===== src/rtl/reset_seq.sv =====
// Multi-channel reset sequencer: programmable hold, staggered per-channel release,
// synchronised external request, watchdog and last-reset-cause reporting.
module reset_seq #(
    parameter int NUM_OUT     = 2,
    parameter int TIMER_BIT   = 22,
    parameter int STAGGER_BIT = 4,
    parameter int SYNC_STAGES = 2,
    parameter int WDT_BIT     = 24
) (
    input  logic               clk,
    input  logic               reset,
    input  logic               req_in,
    input  logic               wdt_enable,
    input  logic               wdt_kick,
    output logic [NUM_OUT-1:0] reset_out,
    output logic               ready,
    output logic [1:0]         cause
);

    function automatic int max3(input int a, input int b, input int c);
        int m;
        m = (a > b) ? a : b;
        return (m > c) ? m : c;
    endfunction

    localparam int CNT_W = max3(TIMER_BIT, WDT_BIT, STAGGER_BIT) + 1;

    localparam logic [1:0] CAUSE_POR = 2'd0;
    localparam logic [1:0] CAUSE_RST = 2'd1;
    localparam logic [1:0] CAUSE_REQ = 2'd2;
    localparam logic [1:0] CAUSE_WDT = 2'd3;

    typedef enum logic [1:0] {
        S_HOLD    = 2'd0,
        S_RELEASE = 2'd1,
        S_RUN     = 2'd2
    } state_t;

    // Declaration initial values give a working power-up with reset tied low.
    state_t                 r_state   = S_HOLD;
    logic [CNT_W-1:0]       r_cnt     = '0;
    logic [NUM_OUT-1:0]     r_rst_out = '1;
    logic                   r_ready   = 1'b0;
    logic [1:0]             r_cause   = CAUSE_POR;
    logic [SYNC_STAGES-1:0] r_sync    = '0;

    state_t             w_state_next;
    logic [CNT_W-1:0]   w_cnt_next;
    logic [CNT_W-1:0]   w_cnt_inc;
    logic [NUM_OUT-1:0] w_rst_next;
    logic [NUM_OUT-1:0] w_rst_shift;
    logic               w_ready_next;
    logic [1:0]         w_cause_next;
    logic               w_req_sync;

    assign w_req_sync  = r_sync[SYNC_STAGES-1];
    assign w_cnt_inc   = r_cnt + CNT_W'(1);
    // Channels release from bit 0 upward, so shifting in a zero frees the next one.
    assign w_rst_shift = r_rst_out << 1;

    always_ff @(posedge clk) begin
        r_sync <= {r_sync[SYNC_STAGES-2:0], req_in};
    end

    always_comb begin
        w_state_next = r_state;
        w_cnt_next   = r_cnt;
        w_rst_next   = r_rst_out;
        w_ready_next = 1'b0;
        w_cause_next = r_cause;

        if (w_req_sync) begin
            w_state_next = S_HOLD;
            w_cnt_next   = '0;
            w_rst_next   = '1;
            w_cause_next = CAUSE_REQ;
        end else begin
            case (r_state)
                S_HOLD: begin
                    if (r_cnt[TIMER_BIT]) begin
                        w_state_next = S_RELEASE;
                        w_cnt_next   = '0;
                        w_rst_next   = w_rst_shift;
                    end else begin
                        w_cnt_next = w_cnt_inc;
                    end
                end
                S_RELEASE: begin
                    // Empty mask only happens for a single channel released from HOLD.
                    if (r_rst_out == '0) begin
                        w_state_next = S_RUN;
                        w_cnt_next   = '0;
                    end else if (w_cnt_inc[STAGGER_BIT]) begin
                        w_cnt_next = '0;
                        w_rst_next = w_rst_shift;
                        if (w_rst_shift == '0) begin
                            w_state_next = S_RUN;
                        end
                    end else begin
                        w_cnt_next = w_cnt_inc;
                    end
                end
                S_RUN: begin
                    w_ready_next = 1'b1;
                    // A kick on the firing cycle takes precedence over the timeout.
                    if (r_cnt[WDT_BIT] && !wdt_kick) begin
                        w_state_next = S_HOLD;
                        w_cnt_next   = '0;
                        w_rst_next   = '1;
                        w_ready_next = 1'b0;
                        w_cause_next = CAUSE_WDT;
                    end else if (wdt_kick || !wdt_enable) begin
                        w_cnt_next = '0;
                    end else begin
                        w_cnt_next = w_cnt_inc;
                    end
                end
                default: begin
                    w_state_next = S_HOLD;
                    w_cnt_next   = '0;
                    w_rst_next   = '1;
                end
            endcase
        end
    end

    always_ff @(posedge clk) begin
        if (reset) begin
            r_state   <= S_HOLD;
            r_cnt     <= '0;
            r_rst_out <= '1;
            r_ready   <= 1'b0;
            r_cause   <= CAUSE_RST;
        end else begin
            r_state   <= w_state_next;
            r_cnt     <= w_cnt_next;
            r_rst_out <= w_rst_next;
            r_ready   <= w_ready_next;
            r_cause   <= w_cause_next;
        end
    end

    assign reset_out = r_rst_out;
    assign ready     = r_ready;
    assign cause     = r_cause;

endmodule


===== config.mk =====
export PLATFORM = asap7
export DESIGN_NAME = reset_seq
export DESIGN_NICKNAME = d
export VERILOG_FILES = /design/src/rtl/reset_seq.sv
export SDC_FILE = /design/constraint.sdc
export NUM_CORES = 1
export LEC_CHECK = 0
export BUFFER_PORTS_ARGS = -buffer_cell BUFx4_ASAP7_75t_R
export CAP_MARGIN = 20
export CORE_MARGIN = 0.5
export CORE_UTILIZATION = 53
export CORNER = WC
export CTS_CLUSTER_SIZE = 40
export DETAILED_ROUTE_END_ITERATION = 16
export HOLD_SLACK_MARGIN = 6.0
export PLACE_DENSITY = 0.76
export SYNTH_ARGS = -nofsm -noshare
export SYNTH_HDL_FRONTEND = slang
export SYNTH_SLANG_ARGS = --single-unit

===== constraint.sdc =====
# times in ps, capacitances in fF
create_clock -name clk -period 490 [get_ports clk]
set_clock_uncertainty 20 [all_clocks]
set_input_delay 0 -clock clk [delete_from_list [all_inputs] [get_ports clk]]
set_output_delay 0 -clock clk [all_outputs]
set_load 3 [all_outputs]

==> metrics.md, run 1 <==
| Metric | Value |
|---|---|
| Total power | `0.000103 W` |
| Unique masters post-synth | `24` |
| Simple-Gate Fraction of Synth Area | `36.8%` |
| CP required | `526 ps` |
| Pre-CTS setup slack | `3.06 ps` |
| Worst path buffer plus inverter count | `1` |
| Startpoint Class | `flip-flop` |
| Max Clock Freq | `2100 MHz` |
| Slew Limit Fails | `0` |
| XOR/XNOR Fraction of Synth Area | `4.46%` |
| Largest family of logic cells by synthesized area | `simple AND/OR/NAND/NOR gates` |
| Worst rel slew slack | `62.5%` |
| Synth Area per Inst | `0.135 µm²` |
| Compound-gate portion of the synthesized area | `7.43%` |
| Boundary pin count | `10` |
| Sequential share of the synthesized area | `45.9%` |
| # resized after CTS | `0` |
| Tmin final | `477 ps` |
| Final period util | `97.3%` |
| Routed vias | `1447` |
| Final setup violation count | `0` |
| Share of layout cells above drive strength 1 | `36.1%` |
| Total Wirelength | `328 µm` |
| Cell count after synthesis | `160` |
| Sequential power share | `63.2%` |
| Routed vias/inst | `6.03` |
| Worst Hold Launch | `req_in` |
| Largest area contributor in the netlist | `DFFHQNx1` |
| Slowest-stage cell, CP | `DFFHQNx1` |
| Die area | `54.5 µm²` |
| DP HPWL | `231 µm` |
| Global route total overflow | `0` |
| Die W | `7.38 µm` |
| Clock buffer depth | `2` |
| Final Wtd Congestion | `0.512` |
| Synthesized flop and latch total | `34` |
| Final hold slack | `20.1 ps` |
| Vias in the first global route | `1409` |
| Core ar. | `39.2 µm²` |
| Hold Crit Class | `in2reg` |
| Post-synthesis adder-cell area fraction | `0%` |
| Clock sink count | `34` |
| Setup TNS | `0 ps` |
| Setup WS post-layout | `13.2 ps` |
| Critical path depth | `6` |
| Netlist Area Pre-Place | `21.6 µm²` |
| P_int | `0.0000796 W` |
| CP peak stage delay | `94 ps` |
| Reg2Reg Setup Slack | `13 ps` |
| Buffers on Ports | `9` |
| Cell Chain, Critical Path | `OR4x1 -> OR4x2 -> BUFx2 -> OR3x1 -> XOR2x2 -> OA211x2` |
| Worst skew pair latency | `75 ps` |
| CP Capture Type | `flip-flop` |
| Clock slew at reported path FFs | `47 ps` |
| Site row count | `23` |
| Family with the most delay on the worst path | `simple AND/OR/NAND/NOR gates` |
| Combinational group share of total power | `5.6%` |
| RSZ-0062 raised after global routing | `false` |
| Total GRT Usage | `8.45%` |
| Most common cell after layout, fill and taps aside | `DFFHQNx1` |
| FF-to-FF Start | `r_cnt[2]` |
| Ant. Diodes | `0` |
| Area delta synth->final | `18.2%` |
| P per Cell Area | `4040 mW/mm²` |
| Critical path type | `reg2reg` |
| Least-Margin Pin Slew | `120 ps` |
| Top cells by area, synth | `DFFHQNx1, AND3x1, NAND2x1, OR3x1, XOR2x2` |
| First-pass GRT wire length | `559 µm` |
| Initial Util | `55.0%` |
| Yosys warnings | `1` |
| Min-Delay Path Depth | `5` |
| Reg2reg end | `r_cnt[24]` |
| Switching share of power | `22.4%` |
| Worst Reg-to-Reg Cells | `6` |
| Final hold viol count | `0` |
| Leakage Power | `314 nW` |
| Residual DRC | `0` |
| CTS root buffer | `BUFx2` |
| Yosys top cell area share | `45.9%` |
| VDD IR max | `0.00123 V` |
| Max-cap violation count | `0` |
| Fillers | `214` |
| CP max FO | `7` |
| Syn Nets | `165` |
| Chip height | `7.38 µm` |
| Drt pass-1 iters | `2` |
| Pin count of the biggest net entering global routing | `24` |
| Wire per inst | `1.37 µm` |
| Layout Nets | `198` |
| Antenna Nets Post-Route | `0` |
| Net Switching | `0.0000230 W` |
| H-tree depth | `2` |
| CTS tree | `built` |
| Crit path DAT | `513 ps` |
| Clk pwr share | `31.2%` |
| Drt initial violations | `12` |
| CTS Buf Count | `5` |
| Commonest cells after routing, fill and taps aside | `DFFHQNx1, BUFx2, AND3x1, NAND2x1, OR3x1` |
| Run status | `finished, final reports clean` |
| Hold Crit Endpoint | `r_sync[0]` |
-- worst min-delay path, delay by kind of cell --
kind | cells | cell delay, ps
buffers and inverters | 5 | 142
-- cells by family (layout without fill, tap and decap cells) --
| kind of cell | after synthesis | after routing |
|---|---|---|
| buffers and inverters | 19 | 53 |
| flip-flops | 34 | 34 |
| AND/OR/NAND/NOR | 86 | 86 |
| XOR/XNOR | 6 | 6 |
| AO/OA/AOI/OAI | 15 | 15 |
-- worst max-delay path by stage --
stage	end	slack, ps	start
final	r_cnt[24]	13	r_cnt[2]
after global routing	r_cnt[24]	4	r_cnt[2]
after CTS	r_cnt[24]	0.07	r_cnt[1]
after detailed placement	r_cnt[24]	3	r_cnt[1]
after global placement	r_cnt[24]	9	r_cnt[1]
after floorplan	r_cnt[16]	-13	r_cnt[0]
-- power groups by stage --
| stage | registers, W | clock network, W | logic, W |
|---|---|---|---|
| finish | 0.0000650 | 0.0000321 | 0.00000581 |
| global route | 0.0000650 | 0.0000349 | 0.00000607 |
| CTS | 0.0000651 | 0.0000325 | 0.00000545 |
| detailed placement | 0.0000678 | 0 | 0.00000424 |
| global placement | 0.0000678 | 0 | 0.00000414 |
| floorplan | 0.0000679 | 0 | 0.00000270 |
-- final cells by class --
type	instances	area [µm²]	area share (%)
multi-input combinational	107	10.5	41.2
timing repair buffer	32	2.60	10.2
tap	46	1.34	5.26
sequential	34	9.91	38.9
clock inverter	1	0.0729	0.286
inverter	13	0.569	2.23
clock buffer	7	0.510	2.00
-- Yosys cell counts --
cell       n
OR2x4      2
OR3x1     15
BUFx6f     2
NAND2x1   18
XNOR2x2    1
AND3x1    22
OR5x2      1
AO21x1     2
OAI21x1    5
DFFHQNx1  34
OR4x2      2
BUFx2      4
AND5x1     1
NOR2x1     3
INVx1     13
OA21x2     6
XOR2x2     5
AND4x1     3
OR2x2      5
OR4x1      6
AND2x2     6
OA211x2    2
NAND3x1    1
OR5x1      1
-- layer usage --
layer | GRT usage, % | share of wire (%) | wire length (µm) | vias to the layer above
M1 | - | - | - | 612
M2 | 17.6 | 39 | 127 | 768
M3 | 17.5 | 53 | 175 | 54
M4 | 3.39 | 4.9 | 16 | 13
M5 | 2.65 | 2.1 | 7 | 0
M6 | 0 | 0 | 0 | 0
M7 | 0 | 0 | 0 | -
-- sequential cells by signal, indices dropped and copies added (netlist names) --
register	flops
r_sync	2
r_state	2
ready	1
r_cnt	25
reset_out	2
cause	2
-- stage by stage --
stage,cells,util (%),instance area (µm²)
after CTS,236,64.3,25.2
after global placement,217,60.8,23.8
after global routing,240,65.0,25.5
final,240,65.0,25.5
after floorplan,160,-,21.6
after detailed placement,217,60.8,23.8
-- timing repair --
| item | 4_1_cts | 5_1_grt |
|---|---|---|
| hold buffers | 11 | 1 |
| setup buffers | 0 | 3 |
| endpoints found under the hold margin | 8 | 1 |
| endpoints found under the setup margin | 0 | 20 |
Note: power is estimated with default switching activity, not from simulation.
==> run 2: changes to the inputs <==
--- a/config.mk
+++ b/config.mk
@@ -7,13 +7,16 @@
 export LEC_CHECK = 0
 export BUFFER_PORTS_ARGS = -buffer_cell BUFx4_ASAP7_75t_R
 export CAP_MARGIN = 20
+export CELL_PAD_IN_SITES_DETAIL_PLACEMENT = 1
+export CELL_PAD_IN_SITES_GLOBAL_PLACEMENT = 2
 export CORE_MARGIN = 0.5
-export CORE_UTILIZATION = 53
+export CORE_UTILIZATION = 36
 export CORNER = WC
 export CTS_CLUSTER_SIZE = 40
 export DETAILED_ROUTE_END_ITERATION = 16
 export HOLD_SLACK_MARGIN = 6.0
 export PLACE_DENSITY = 0.76
+export SETUP_SLACK_MARGIN = 5.0
 export SYNTH_ARGS = -nofsm -noshare
 export SYNTH_HDL_FRONTEND = slang
 export SYNTH_SLANG_ARGS = --single-unit
==> metrics.md, run 2 (same netlist as run 1, synthesis figures left out) <==
| Metric | Value |
|---|---|
| Die area | `76.4 µm²` |
| Final period util | `97.7%` |
| DP HPWL | `260 µm` |
| Total Wirelength | `367 µm` |
| Tmin final | `479 ps` |
| Antenna Nets Post-Route | `0` |
| Leakage Power | `319 nW` |
| Worst skew pair latency | `77 ps` |
| CP Capture Type | `flip-flop` |
| Critical path destination | `r_cnt[16]` |
| CTS root buffer | `BUFx2` |
| Max Clock Freq | `2090 MHz` |
| Wire per inst | `1.47 µm` |
| Worst rel slew slack | `70.4%` |
| Final setup violation count | `0` |
| Clock buffer depth | `2` |
| Core ar. | `58.0 µm²` |
| Multi-input logic area | `10.6 µm²` |
| Pin count of the biggest net entering global routing | `24` |
| Worst Reg-to-Reg Cells | `5` |
| Residual DRC | `0` |
| Hold Crit Class | `in2reg` |
| Cells after DPL | `227` |
| Buffers on Ports | `9` |
| CTS tree | `built` |
| Crit. Startpoint | `r_cnt[0]` |
| Layout Nets | `198` |
| H-tree depth | `2` |
| VDD IR max | `0.00112 V` |
| Routed vias/inst | `5.82` |
| M3 Wirelength | `181 µm` |
| Vias in the first global route | `1466` |
| Routed vias | `1455` |
| Most common cell after layout, fill and taps aside | `DFFHQNx1` |
| Final hold slack | `12.8 ps` |
| Least-Margin Pin Slew | `94.8 ps` |
| Total GRT Usage | `6.42%` |
| Clock sink count | `34` |
| RSZ-0062 raised after global routing | `true` |
| Crit path DAT | `513 ps` |
| Cell Chain, Critical Path | `OR4x1 -> OR4x2 -> OR5x2 -> XOR2x2 -> AND2x2` |
| M2 wire length | `161 µm` |
| Site row count | `28` |
| WL M4 | `12 µm` |
| CP peak stage delay | `97 ps` |
| Drt initial violations | `24` |
| CTS Buf Count | `5` |
| Startpoint Class | `flip-flop` |
| Reg2Reg Setup Slack | `11 ps` |
| Max-cap violation count | `0` |
| Largest register FFs | `25` |
| Slew Limit Fails | `0` |
| Share of layout cells above drive strength 1 | `36.1%` |
| Layout Cells excl Fill | `250` |
| Clock slew at reported path FFs | `50 ps` |
| CP max FO | `5` |
| Global route total overflow | `0` |
| Seq. cell area | `9.91 µm²` |
| Area delta synth->final | `20.6%` |
| First-pass GRT wire length | `620 µm` |
| CP required | `525 ps` |
| Die W | `8.74 µm` |
| Boundary pin count | `10` |
| P per Cell Area | `4280 mW/mm²` |
| Final Wtd Congestion | `0.522` |
| Chip height | `8.74 µm` |
| Initial Util | `37.2%` |
| FF-to-FF Start | `r_cnt[0]` |
| Fillers | `375` |
| Run status | `finished, final reports clean` |
| Reg2reg end | `r_cnt[16]` |
| Final hold viol count | `0` |
| Ant. Diodes | `0` |
| Slowest-stage cell, CP | `OR5x2` |
| Drt pass-1 iters | `3` |
| Commonest cells after routing, fill and taps aside | `DFFHQNx1, BUFx2, AND3x1, NAND2x1, OR3x1` |
| Largest Register | `r_cnt` |
| Critical path type | `reg2reg` |
run 2: cell count changes in the layout (fill, tap and decap cells not counted), sizes merged:
cell  before  now
OA21       6    7
INV       14   13
run 2: routing by layer:
layer / share of wire, % / global-route usage, % / up-vias
M7: 0 / 0 / -
M6: 0 / 0 / 0
M5: 3.0 / 2.30 / 0
M4: 3.3 / 2.47 / 17
M3: 49 / 12.2 / 29
M2: 44 / 14.5 / 795
M1: - / - / 614
run 2: report_power, final:
group,switching [W],internal [W]
clock,0.0000213,0.0000192
sequential,0.000000361,0.0000646
combinational,0.00000250,0.00000311
run 2: how the worst min path moves through the flow:
stage	to	slack, ps	start	cells after the start
2_1_floorplan	r_sync[0]	-36	req_in	0
3_3_place_gp	r_sync[0]	0.6	req_in	1
3_5_place_dp	r_sync[0]	1	req_in	1
4_1_cts	r_cnt[4]	7	wdt_enable	4
5_1_grt	r_cnt[4]	9	wdt_enable	4
6_report	r_cnt[4]	13	wdt_enable	4
run 2: final cells by class:
type | instances | area share, %
repair buffers | 31 | 9.75
multi-input cells | 108 | 40.8
well taps | 56 | 6.27
clock buffers | 8 | 2.91
inverters | 13 | 2.18
flip-flops and latches | 34 | 38.1
run 2: timing repair:
item                                    in CTS  in global routing
endpoints found under the setup margin      14                 21
resized for setup                            0                  1
setup buffers                                2                  1
gates cloned                                 0                  1
hold buffers                                11                  0
endpoints found under the hold margin        8                  0
pin swaps                                    0                  5
run 2: critical path, delay by kind of cell, from the launching register on:
family,cells,cell delay (ps)
and+or+nand+nor,4,290
DFF,1,90
xor gates and xnor gates,1,55
run 2: through the flow:
step	TNS [ps]	instance area [µm²]	setup WS [ps]	power (W)	util (%)
after floorplan	-23.0	21.6	-13.2	0.0000706	-
after global placement	0	24.1	9.98	0.0000721	41.6
after global routing	0	26.0	0.535	0.000114	44.9
final	0	26.0	11.4	0.000111	44.9
after CTS	0	25.8	6.15	0.000112	44.6
after detailed placement	0	24.1	4.75	0.0000722	41.6
